`config.mk`:
```
export PLATFORM = ihp-sg13g2
export DESIGN_NAME = minirisc_timer
export DESIGN_NICKNAME = d
export VERILOG_FILES = /design/src/rtl/minirisc_timer_pkg.sv /design/src/rtl/timer_prescaler.sv /design/src/rtl/minirisc_timer.sv
export SDC_FILE = /design/constraint.sdc
export NUM_CORES = 1
export LEC_CHECK = 0
export ABC_AREA = 1
export BUFFER_PORTS_ARGS = -buffer_cell sg13g2_buf_2
export CAP_MARGIN = 20
export CORE_ASPECT_RATIO = 1.2
export CORE_MARGIN = 25
export CORE_UTILIZATION = 54
export DETAILED_ROUTE_END_ITERATION = 16
export MAX_ROUTING_LAYER = Metal4
export PLACE_DENSITY = 0.76
export SLEW_MARGIN = 5
export SYNTH_ARGS = -nofsm -noshare
export SYNTH_HDL_FRONTEND = slang
export SYNTH_SLANG_ARGS = --single-unit
```
`constraint.sdc`:
```
create_clock -name clk -period 2.4 [get_ports clk]
set_input_delay 0.12 -clock clk [delete_from_list [all_inputs] [get_ports clk]]
set_output_delay 0.12 -clock clk [all_outputs]
set_load 0.005 [all_outputs]
```
`src/rtl/minirisc_timer_pkg.sv`:
```
// Register map, control/status bit positions and prescaler encoding shared by the timer files.
package minirisc_timer_pkg;

  typedef enum logic [1:0] {
    OFF_TR  = 2'd0,
    OFF_TC  = 2'd1,
    OFF_TS  = 2'd2,
    OFF_RSV = 2'd3
  } reg_off_e;

  localparam int TC_ENA   = 0;
  localparam int TC_REP   = 1;
  localparam int TC_IE    = 2;
  localparam int TC_PS_LO = 4;
  localparam int TC_PS_HI = 6;
  localparam int TS_TOUT  = 0;
  localparam int TS_ENA   = 1;

  typedef enum logic [2:0] {
    PS_DIV1     = 3'd0,
    PS_DIV16    = 3'd1,
    PS_DIV64    = 3'd2,
    PS_DIV256   = 3'd3,
    PS_DIV1K    = 3'd4,
    PS_DIV4K    = 3'd5,
    PS_DIV16K   = 3'd6,
    PS_DIV64K   = 3'd7
  } ps_e;

  // Terminal PCNT value (DIV-1) for each prescaler select.
  function automatic logic [15:0] ps_div_m1(input logic [2:0] ps);
    logic [15:0] w_lim;
    w_lim = 16'd0;
    case (ps_e'(ps))
      PS_DIV1:   w_lim = 16'd0;
      PS_DIV16:  w_lim = 16'd15;
      PS_DIV64:  w_lim = 16'd63;
      PS_DIV256: w_lim = 16'd255;
      PS_DIV1K:  w_lim = 16'd1023;
      PS_DIV4K:  w_lim = 16'd4095;
      PS_DIV16K: w_lim = 16'd16383;
      PS_DIV64K: w_lim = 16'hFFFF;
      default:   w_lim = 16'd0;
    endcase
    return w_lim;
  endfunction

endpackage

```
`src/rtl/timer_prescaler.sv`:
```
// Prescaler: PCNT counts enabled cycles and emits a one-cycle tick every DIV of them.
// tick is combinational from PCNT/ena; clr restarts the count at the next edge.
module timer_prescaler
  import minirisc_timer_pkg::*;
(
  input  logic       clk,
  input  logic       rst,
  input  logic       ena,
  input  logic       clr,
  input  logic [2:0] ps,
  output logic       tick
);

  logic [15:0] r_pcnt;
  logic        w_last;

  assign w_last = (r_pcnt == ps_div_m1(ps));
  assign tick   = ena & w_last;

  always_ff @(posedge clk or negedge rst) begin
    if (!rst) begin
      r_pcnt <= '0;
    end else if (clr || tick) begin
      r_pcnt <= '0;
    end else if (ena) begin
      r_pcnt <= r_pcnt + 16'd1;
    end
  end

endmodule

```
`src/rtl/minirisc_timer.sv`:
```
// MiniRISC bus timer: 8-bit reloadable down-counter with prescaler and clear-on-read timeout.
// Writes land on the wr edge, reads are zero-latency combinational; the bus is never stalled.
module minirisc_timer
  import minirisc_timer_pkg::*;
#(
  parameter logic [7:0] BASEADDR = 8'h80
) (
  input  logic       clk,
  input  logic       rst,
  input  logic [7:0] s_mst2slv_addr,
  input  logic       s_mst2slv_wr,
  input  logic       s_mst2slv_rd,
  input  logic [7:0] s_mst2slv_data,
  output logic [7:0] s_slv2mst_data,
  output logic       irq
);

  logic [7:0] r_limit;
  logic [7:0] r_cnt;
  logic       r_ena;
  logic       r_rep;
  logic       r_ie;
  logic [2:0] r_ps;
  logic       r_tout;

  logic       w_sel;
  reg_off_e   w_off;
  logic       w_wr_tr;
  logic       w_wr_tc;
  logic       w_rd_ts;
  logic       w_tick;
  logic       w_tick_eff;
  logic       w_tmo;

  assign w_sel   = (s_mst2slv_addr[7:2] == BASEADDR[7:2]);
  assign w_off   = reg_off_e'(s_mst2slv_addr[1:0]);
  assign w_wr_tr = s_mst2slv_wr & w_sel & (w_off == OFF_TR);
  assign w_wr_tc = s_mst2slv_wr & w_sel & (w_off == OFF_TC);
  // A simultaneous wr turns the transfer into a write, so it must not clear TOUT.
  assign w_rd_ts = s_mst2slv_rd & ~s_mst2slv_wr & w_sel & (w_off == OFF_TS);

  timer_prescaler u_prescaler (
    .clk  (clk),
    .rst  (rst),
    .ena  (r_ena),
    .clr  (w_wr_tr | w_wr_tc),
    .ps   (r_ps),
    .tick (w_tick)
  );

  // Register writes override a coincident tick: no decrement, no timeout.
  assign w_tick_eff = w_tick & ~w_wr_tr & ~w_wr_tc;
  assign w_tmo      = w_tick_eff & (r_cnt == 8'd0);

  always_ff @(posedge clk or negedge rst) begin
    if (!rst) begin
      r_limit <= '0;
      r_cnt   <= '0;
    end else if (w_wr_tr) begin
      r_limit <= s_mst2slv_data;
      r_cnt   <= s_mst2slv_data;
    end else if (w_tmo) begin
      if (r_rep) r_cnt <= r_limit;
    end else if (w_tick_eff) begin
      r_cnt <= r_cnt - 8'd1;
    end
  end

  always_ff @(posedge clk or negedge rst) begin
    if (!rst) begin
      r_ena <= 1'b0;
      r_rep <= 1'b0;
      r_ie  <= 1'b0;
      r_ps  <= '0;
    end else if (w_wr_tc) begin
      r_ena <= s_mst2slv_data[TC_ENA];
      r_rep <= s_mst2slv_data[TC_REP];
      r_ie  <= s_mst2slv_data[TC_IE];
      r_ps  <= s_mst2slv_data[TC_PS_HI:TC_PS_LO];
    end else if (w_tmo && !r_rep) begin
      r_ena <= 1'b0;
    end
  end

  // Set beats clear-on-read so a timeout coinciding with a TS read is not lost.
  always_ff @(posedge clk or negedge rst) begin
    if (!rst) begin
      r_tout <= 1'b0;
    end else if (w_wr_tr) begin
      r_tout <= 1'b0;
    end else if (w_tmo) begin
      r_tout <= 1'b1;
    end else if (w_rd_ts) begin
      r_tout <= 1'b0;
    end
  end

  always_comb begin
    s_slv2mst_data = '0;
    if (s_mst2slv_rd && w_sel) begin
      case (w_off)
        OFF_TR: s_slv2mst_data = r_cnt;
        OFF_TC: begin
          s_slv2mst_data[TC_ENA]            = r_ena;
          s_slv2mst_data[TC_REP]            = r_rep;
          s_slv2mst_data[TC_IE]             = r_ie;
          s_slv2mst_data[TC_PS_HI:TC_PS_LO] = r_ps;
        end
        OFF_TS: begin
          s_slv2mst_data[TS_TOUT] = r_tout;
          s_slv2mst_data[TS_ENA]  = r_ena;
        end
        default: s_slv2mst_data = '0;
      endcase
    end
  end

  assign irq = r_tout & r_ie;

endmodule

```
==> run summary, run 1 <==
status: finished clean
Die W: 132 µm
cell with the most instances after synthesis: nand2_1
GR peak layer: Metal2
RSZ-0062 raised after global routing: no
post-synthesis simple-gate area fraction: 36.8%
largest net degree at the start of global routing: 9
DP HPWL: 6.63 mm
slowest cell delay on critical path: 0.32 ns
Crit Path Class: flip-flop to flip-flop
cell taking the most area after synthesis: dfrbpq_1
synth top area cells: dfrbpq_1, nand2_1, nor2_1
final setup vio count: 0
Crit path required time: 2.51 ns
Hold Path Class: primary input to flip-flop
cell family with most CP delay: simple AND/OR/NAND/NOR gates
initial antenna violation count: 0
Mapped Area: 4370 µm²
vias per cell: 5.88
Iteration-0 DRC Markers: 216
Seq/Total Area, Yosys: 43.7%
R2R setup slack: 0.85 ns
Switching Fraction: 22.4%
Inst Count DP: 373
Total Routing Usage GR: 8.47%
Mapped Cells: 337
total global routing overflow: 0
setup bufs post-CTS: 0
Post-synth top flop: dfrbpq_1
drt pass-1 iters: 4
CP Cell Sequence: nand2_1 > nor2_1 > nor2_1 > nor2_1 > nand2_1 > nor2_1 > nand2_2 > nand2_2 > nand3_1 > nand2_1 > nand2_1
clock skew: 0.00541 ns
tap cells: 0
largest family of logic cells by synthesized area: simple AND/OR/NAND/NOR gates
Comb power frac: 18.0%
Max Slew Vio Count: 0
Die Span Y: 149 µm
number of remaining DRC errors: 0
mux contribution to synthesized area: 0.830%
worst-skew pair later-pin latency: 0.23 ns
final hold violations: 0
setup_tns: 0 ns
top-area cell type share of the netlist area: 43.7%
grt Metal4 use: 0%
deepest clock path buffer count: 2
Mean Syn Cell Area: 13.0 µm²
final cell count without fillers: 383
TritonCTS clock tree: done
Ys Warns: 1
Final #Nets: 404
crit path DAT: 1.66 ns
synth cell count leaders: nand2_1, inv_1, dfrbpq_1
H-tree depth: 3
syn_nets: 357
synth-to-layout area growth: 10.0%
worst slew pin tran: 0.349 ns
Tmin final: 1.55 ns
global-route wire length before repair: 13.3 mm
Final ANT Viol Nets: 0
Port Buffers: 28
vias in the first global route: 2152
CTS buffer count: 9
Internal: 1.25 mW
Vias: 2253
root buffer cell: buf_4
core area: 7710 µm²
max-fanout violation count: 0
leak pwr: 201 nW
Sinks on Clock Net: 39
Worst VDD drop: 0.00406 V
period utilisation layout: 64.7%
CP Capture Type: flip-flop
Max-slew headroom: 86.1%
cts hold-fix bufs: 0
complex-gate fraction of the synthesized area: 9.38%
CP max-delay cell: nand3_1
Site Rows: 25
post-synthesis xor/xnor area fraction: 2.32%
CP bufs+invs: 0
Distinct cells, synth: 25
share of post-route cells with drive strength above 1: 14.9%
crit-path max FO: 8
Worst-path clk slew: 0.04 ns
P per Cell Area: 335 nW/µm²
Die ar.: 19600 µm²
Avg WL per Cell: 21.7 µm
Yosys reg bits: 39
Place WS: 0.827 ns
# diodes: 0
startpoint types: flip-flop
Hold WS: 0.0663 ns
Seq pwr share: 64.4%
drt total wl: 8.30 mm
clock power share: 17.6%
Maximum Capacitance Violations: 0
Worst Setup Slack, final: 0.847 ns
grt Metal3 use: 7.89%
Max Freq: 0.644 GHz
NetSw: 362 µW
Metal2 usage: 17.7%
Initial Utilization: 56.7%
post_cts resized: 0
PnR Total Power: 1.61 mW
top-level port count: 29
GP Congestion: 0.565
==> layout make-up <==
cell class	count	area, µm²
flip-flops and latches	39	1910
clock inverters	1	5.44
fillers	420	2900
clock buffers	9	131
multi-input cells	247	2160
inverters	47	263
repair buffers	40	341
==> layer usage <==
metal   wire (µm)  vias up
Metal1          -     1203
Metal2       4790      990
Metal3       3100       60
Metal4        405        0
Metal5          0        -
==> stage by stage <==
step                      area (µm²)  utilization [%]
after CTS                       4810             62.4
after detailed placement        4670             60.6
after floorplan                 4370                -
after global placement          4670             60.6
after global routing            4810             62.4
final                           4810             62.4
==> power groups by stage <==
stage | sequential, mW | combinational [mW] | clock, mW
floorplan | 1.03 | 0.224 | 0
global placement | 1.05 | 0.281 | 0
detailed placement | 1.05 | 0.287 | 0
CTS | 1.04 | 0.290 | 0.294
global route | 1.05 | 0.330 | 0.323
finish | 1.04 | 0.290 | 0.285
==> cell usage in the layout, fill, tap and decap left out, drive strengths merged <==
cell / netlist / final
xnor2: 5 / 5
nand2b: 3 / 3
and3: 4 / 4
buf: 4 / 49
nor2b: 7 / 7
a21oi: 14 / 14
mux2: 2 / 2
o21ai: 24 / 24
xor2: 2 / 2
a22oi: 6 / 6
nand2: 91 / 91
nor2: 46 / 46
dfrbpq: 39 / 39
inv: 47 / 48
nand4: 7 / 7
and2: 1 / 1
nor3: 10 / 10
nand3: 25 / 25
==> cells by family (layout without fill, tap and decap cells) <==
kind of cell	count (synthesis)	count (layout)
mux	2	2
xor+xnor	7	7
flops	39	39
compound gates	44	44
simple gates	194	194
buf+inv	51	97
==> final timing paths <==
path | startpoint | end | cells after the start
hold reg to reg | u_prescaler.r_pcnt[2] | u_prescaler.r_pcnt[2] | 2
setup / recovery | r_ps[1] | r_cnt[4] | 11
max in group asynchronous | rst | r_ena | 3
min in group asynchronous | rst | r_limit[5] | 1
setup reg to reg | r_ps[1] | r_cnt[4] | 11
hold / removal | s_mst2slv_data[6] | r_ps[2] | 3
==> state kept, by name, summed over array words and instances (netlist names) <==
register and cells:
r_ie 1, u_prescaler.r_pcnt 16, r_rep 1, r_cnt 8
r_limit 8, r_ps 3, r_tout 1, r_ena 1
==> worst reg2reg max path, stage delays in order, from the launching register on <==
cell      delay (ns)
dfrbpq_1        0.25
nand2_1         0.13
nor2_1          0.10
nor2_1          0.07
nor2_1          0.08
nand2_1         0.06
nor2_1          0.11
nand2_2         0.08
nand2_2         0.09
nand3_1         0.32
nand2_1         0.09
nand2_1         0.06
Power figures use the tool's default switching activity.
==> run 2, diff against run 1 <==
- ABC_AREA: 1 -> 0
- CORE_UTILIZATION: 54 -> 53
- PLACE_DENSITY: 0.76 -> 0.78
- clock period: 2.4 -> 1.3 ns (I/O delays scaled with it)
==> run summary, run 2 <==
worst r2r path cells: 9
CP Capture Type: flip-flop
leak pwr: 188 nW
Port Buffers: 28
share of post-route cells with drive strength above 1: 21.3%
initial antenna violation count: 0
clock power share: 21.6%
Vias: 2122
Crit path required time: 1.40 ns
cell with the most instances after synthesis: dfrbpq_1
Tmin final: 1.38 ns
synth top area cells: dfrbpq_1, o21ai_1, mux2_1
worst-skew pair later-pin latency: 0.22 ns
top-area cell type share of the netlist area: 46.6%
CTS buffer count: 9
commonest non-fill, non-tap cells in the layout: buf_1, buf_2, dfrbpq_1
Post-synth top flop: dfrbpq_1
PnR Total Power: 2.75 mW
Switching Fraction: 19.0%
crit path DAT: 1.48 ns
most common cell after layout, fill and taps aside: buf_1
final hold violations: 0
Total Routing Usage GR: 8.50%
Sinks on Clock Net: 39
fillers: 364
Site Rows: 25
max reg flops: 16
syn_nets: 274
crit-path max FO: 7
period utilisation layout: 106%
Mean Syn Cell Area: 16.1 µm²
CP Cell Sequence: or3_1 > a221oi_1 > and2_1 > nand4_1 > buf_2 > a21o_2 > buf_1 > nor3_2 > nand2b_1
Ys Warns: 1
core area: 7530 µm²
final setup vio count: 10
Worst Setup Slack, final: -0.0774 ns
Mapped Area: 4100 µm²
R2R setup slack: -0.08 ns
Iteration-0 DRC Markers: 121
Max Freq: 0.726 GHz
vias in the first global route: 2103
RSZ-0062 raised after global routing: yes
Worst Hold End: r_ena
startpoint types: flip-flop
root buffer cell: buf_4
TritonCTS clock tree: done
Inst Count DP: 335
CP max-delay cell: dfrbpq_2
drt total wl: 8.28 mm
Final #Nets: 372
P per Cell Area: 545 nW/µm²
setup_tns: -0.414 ns
final cell count without fillers: 357
top-level port count: 29
synth cell count leaders: dfrbpq_1, nor2_1, o21ai_1
Yosys reg bits: 39
area of placed instances: 4730 µm²
Worst VDD drop: 0.00623 V
Distinct cells, synth: 36
Die ar.: 19100 µm²
worst slew pin tran: 0.241 ns
Seq/Total Area, Yosys: 46.6%
GP Congestion: 0.618
Max Slew Vio Count: 0
Internal: 2.23 mW
Die W: 130 µm
hold path start: s_mst2slv_data[0]
Critical R2R Capture: r_cnt[7]
worst r2r src: r_ps[2]
Seq pwr share: 65.1%
clock skew: 0.00798 ns
Reg with most FFs: u_prescaler.r_pcnt
Mapped Cells: 254
Hold Path Class: primary input to flip-flop
Die Span Y: 146 µm
Place WS: -0.131 ns
failing checks: negative setup slack
hold path cells: 3
deepest clock path buffer count: 2
Initial Utilization: 54.4%
drt pass-1 iters: 4
Max-slew headroom: 90.4%
cts hold-fix bufs: 0
vias per cell: 5.94
Worst-path clk slew: 0.05 ns
slowest cell delay on critical path: 0.21 ns
number of remaining DRC errors: 0
Maximum Capacitance Violations: 0
largest net degree at the start of global routing: 9
Largest regs: u_prescaler.r_pcnt: 16 flops, r_cnt: 8 flops, r_limit: 8 flops
Avg WL per Cell: 23.2 µm
Final ANT Viol Nets: 0
global-route wire length before repair: 13.4 mm
DP HPWL: 6.39 mm
Crit Path Class: flip-flop to flip-flop
# diodes: 0
total global routing overflow: 0
H-tree depth: 3
synth-to-layout area growth: 23.2%
status: finished, violations left
tap cells: 0
Comb power frac: 13.3%
cell taking the most area after synthesis: dfrbpq_1
NetSw: 522 µW
max-fanout violation count: 0
fin area: 5050 µm²
==> run 2: cell types whose count changed after synthesis, sizes merged, moves of 12 or more <==
cell,change
mux2,+12
and2,+12
nand3,-21
nor2,-14
nand2,-64
inv,-40
==> run 2: logic make-up (layout without fill, tap and decap cells) <==
kind of cell | Yosys count | after routing | share of synthesized area, %
buf+inv | 16 | 119 | 4.12
mux | 14 | 14 | 6.24
flops | 39 | 39 | 46.6
xor+xnor | 16 | 16 | 5.67
simple gates | 120 | 120 | 25.9
compound gates | 49 | 49 | 11.4
==> run 2: critical path: cells and delay by family, from the launching register on <==
| family | cells | cell delay, ns |
|---|---|---|
| buffers and inverters | 2 | 0.22 |
| flip-flops | 1 | 0.21 |
| AO/OA/AOI/OAI | 2 | 0.33 |
| AND/OR/NAND/NOR | 5 | 0.49 |
==> run 2: how the worst max path moves through the flow <==
stage	start	endpoint	slack, ns	depth (start not counted)
after floorplan	r_ps[2]	r_cnt[4]	-0.07	9
after global placement	r_ps[2]	r_cnt[3]	-0.04	9
after detailed placement	r_ps[2]	r_cnt[3]	-0.13	9
after CTS	r_ps[2]	r_cnt[2]	-0.07	8
after global routing	r_ps[2]	r_cnt[4]	-0.20	8
final	r_ps[2]	r_cnt[7]	-0.08	9
==> run 2: timing repair <==
item                       4_1_cts  5_1_grt
gates resized for setup         12        7
setup endpoints to repair       22       26
pin swaps                        9       12
setup buffers                    4        3
==> run 2: power groups by stage <==
stage,Clock [mW],Combinational [mW],Sequential [mW]
2_1_floorplan,0,0.183,1.82
3_3_place_gp,0,0.326,1.80
3_5_place_dp,0,0.337,1.81
4_1_cts,0.610,0.350,1.79
5_1_grt,0.659,0.409,1.80
6_report,0.595,0.365,1.79
==> run 2: metrics by stage <==
step                      util (%)  hold slack (ns)
after detailed placement      62.9            0.252
final                         67.0           0.0190
after CTS                     66.4           0.0146
after floorplan                  -            0.161
after global placement        62.9            0.247
after global routing          67.0           0.0195
==> run 2: layer usage <==
layer / vias to the layer above / routed length [µm] / part of all wire [%] / GRT usage [%]
Metal1: 1102 / - / - / -
Metal2: 943 / 4590 / 55 / 17.2
Metal3: 77 / 3140 / 38 / 8.14
Metal4: 0 / 554 / 6.7 / 0.263
Metal5: - / 0 / 0 / -
==> run 2: area by class of cell <==
class / count / area, µm² / area share (%)
clock inverters: 1 / 5.44 / 0.108
flip-flops and latches: 39 / 1920 / 38.0
inverters: 7 / 38.1 / 0.755
multi-input cells: 199 / 2080 / 41.2
clock buffers: 15 / 174 / 3.45
repair buffers: 96 / 835 / 16.5
==> run 3, diff against run 2 <==
- CTS_CLUSTER_DIAMETER: not set -> 80
- HOLD_SLACK_MARGIN: not set -> 0.1
- SKIP_LAST_GASP: not set -> 1
==> run summary, run 3 (synthesis gave the netlist of run 2 again) <==
top-level port count: 29
Switching Fraction: 18.9%
Avg WL per Cell: 22.8 µm
TritonCTS clock tree: done
Critical R2R Capture: r_cnt[7]
root buffer cell: buf_4
Iteration-0 DRC Markers: 148
clock power share: 21.4%
Die Span Y: 146 µm
Max-slew headroom: 90.4%
Hold Path Class: primary input to flip-flop
startpoint types: flip-flop
Final #Nets: 381
total global routing overflow: 0
largest net degree at the start of global routing: 9
fillers: 356
leak pwr: 182 nW
worst slew pin tran: 0.241 ns
R2R setup slack: -0.07 ns
Metal4 WL: 585 µm
worst r2r path cells: 9
status: finished, violations left
worst r2r src: r_ps[2]
Worst Setup Slack, final: -0.0708 ns
final hold violations: 0
Initial Utilization: 54.4%
GP Congestion: 0.618
clock skew: 0.00802 ns
CTS buffer count: 9
crit-path max FO: 7
Hold WS: 0.178 ns
Port Buffers: 28
final setup vio count: 10
number of remaining DRC errors: 0
hold path start: s_mst2slv_wr
Max Freq: 0.730 GHz
Site Rows: 25
vias per cell: 5.88
worst-skew pair later-pin latency: 0.22 ns
Total Routing Usage GR: 8.56%
CP max-delay cell: dfrbpq_2
DP HPWL: 6.39 mm
period utilisation layout: 105%
Place WS: -0.131 ns
Crit Path Class: flip-flop to flip-flop
crit path DAT: 1.48 ns
Die W: 130 µm
Final ANT Viol Nets: 0
Tmin final: 1.37 ns
Worst VDD drop: 0.00483 V
Worst Hold End: r_tout
Sinks on Clock Net: 39
most common cell after layout, fill and taps aside: buf_1
initial antenna violation count: 0
WL Metal3: 3.16 mm
RSZ-0062 raised after global routing: yes
NetSw: 523 µW
Comb power frac: 13.8%
drt total wl: 8.33 mm
vias in the first global route: 2113
Internal: 2.25 mW
# diodes: 0
Seq pwr share: 64.8%
drt pass-1 iters: 4
Reg with most FFs: u_prescaler.r_pcnt
Worst-path clk slew: 0.05 ns
global-route wire length before repair: 13.5 mm
hold path cells: 5
core area: 7530 µm²
share of post-route cells with drive strength above 1: 20.5%
failing checks: negative setup slack
Metal2 WL: 4.59 mm
max reg flops: 16
Crit path required time: 1.40 ns
synth-to-layout area growth: 26.6%
CP Capture Type: flip-flop
max-fanout violation count: 0
commonest non-fill, non-tap cells in the layout: buf_1, buf_2, dfrbpq_1
Vias: 2153
P per Cell Area: 533 nW/µm²
Maximum Capacitance Violations: 0
Die ar.: 19100 µm²
slowest cell delay on critical path: 0.21 ns
CP Cell Sequence: or3_1 > a221oi_1 > and2_1 > nand4_1 > buf_2 > a21o_2 > buf_1 > nor3_2 > nand2b_1
H-tree depth: 3
Largest regs: u_prescaler.r_pcnt: 16 flops, r_cnt: 8 flops, r_limit: 8 flops
tap cells: 0
deepest clock path buffer count: 2
Max Slew Vio Count: 0
-- run 3: cell count changes in the layout (fill, tap and decap cells not counted), sizes merged --
| cell | before | now |
|---|---|---|
| dlygate4sd3 | 0 | 9 |
-- run 3: timing repair --
item	4_1_cts	5_1_grt
setup endpoints to repair	22	26
cloned	0	0
resized for setup	12	6
pin swaps	8	12
hold endpoints to repair	13	0
hold buffers	9	0
setup buffers	4	3
-- run 3: metrics by stage --
step | instance area [µm²] | util, % | total power, mW | setup TNS, ns | cells
floorplan | 4110 | - | 2.00 | -0.479 | 254
global placement | 4730 | 62.9 | 2.13 | -0.171 | 335
detailed placement | 4730 | 62.9 | 2.14 | -1.36 | 335
CTS | 5150 | 68.4 | 2.77 | -0.451 | 363
global route | 5190 | 68.9 | 2.89 | -2.82 | 366
finish | 5190 | 68.9 | 2.77 | -0.433 | 366
-- run 3: area by class of cell --
| type | instances | area [µm²] | area share [%] |
|---|---|---|---|
| inverter | 7 | 38.1 | 0.734 |
| clock inverter | 1 | 5.44 | 0.105 |
| timing repair buffer | 105 | 982 | 18.9 |
| clock buffer | 15 | 174 | 3.36 |
| multi-input combinational | 199 | 2070 | 40.0 |
| sequential | 39 | 1920 | 36.9 |
-- run 3: worst max path at each step --
stage                     cells after the start        to  startpoint
after floorplan                               9  r_cnt[4]     r_ps[2]
after global placement                        9  r_cnt[3]     r_ps[2]
after detailed placement                      9  r_cnt[3]     r_ps[2]
after CTS                                     8  r_cnt[2]     r_ps[2]
after global routing                          8  r_cnt[4]     r_ps[2]
final                                         9  r_cnt[7]     r_ps[2]
-- run 3: critical path, delay by kind of cell, from the launching register on --
family,cells,cell delay (ns)
and+or+nand+nor,5,0.49
buffers and inverters,2,0.21
DFF,1,0.21
AOI/OAI and AO/OA,2,0.32
-- run 3: layer usage --
metal | track usage [%] | vias to the layer above | part of all wire, %
Metal2 | 17.4 | 955 | 55
Metal4 | 0.311 | 0 | 7.0
Metal1 | - | 1119 | -
Metal3 | 8.08 | 79 | 38
Metal5 | - | - | 0
-- run 3: power groups by stage --
stage / Clock (mW) / Combinational [mW] / Sequential, mW
floorplan: 0 / 0.183 / 1.82
global placement: 0 / 0.326 / 1.80
detailed placement: 0 / 0.337 / 1.81
CTS: 0.610 / 0.366 / 1.79
global route: 0.659 / 0.427 / 1.80
finish: 0.594 / 0.382 / 1.79
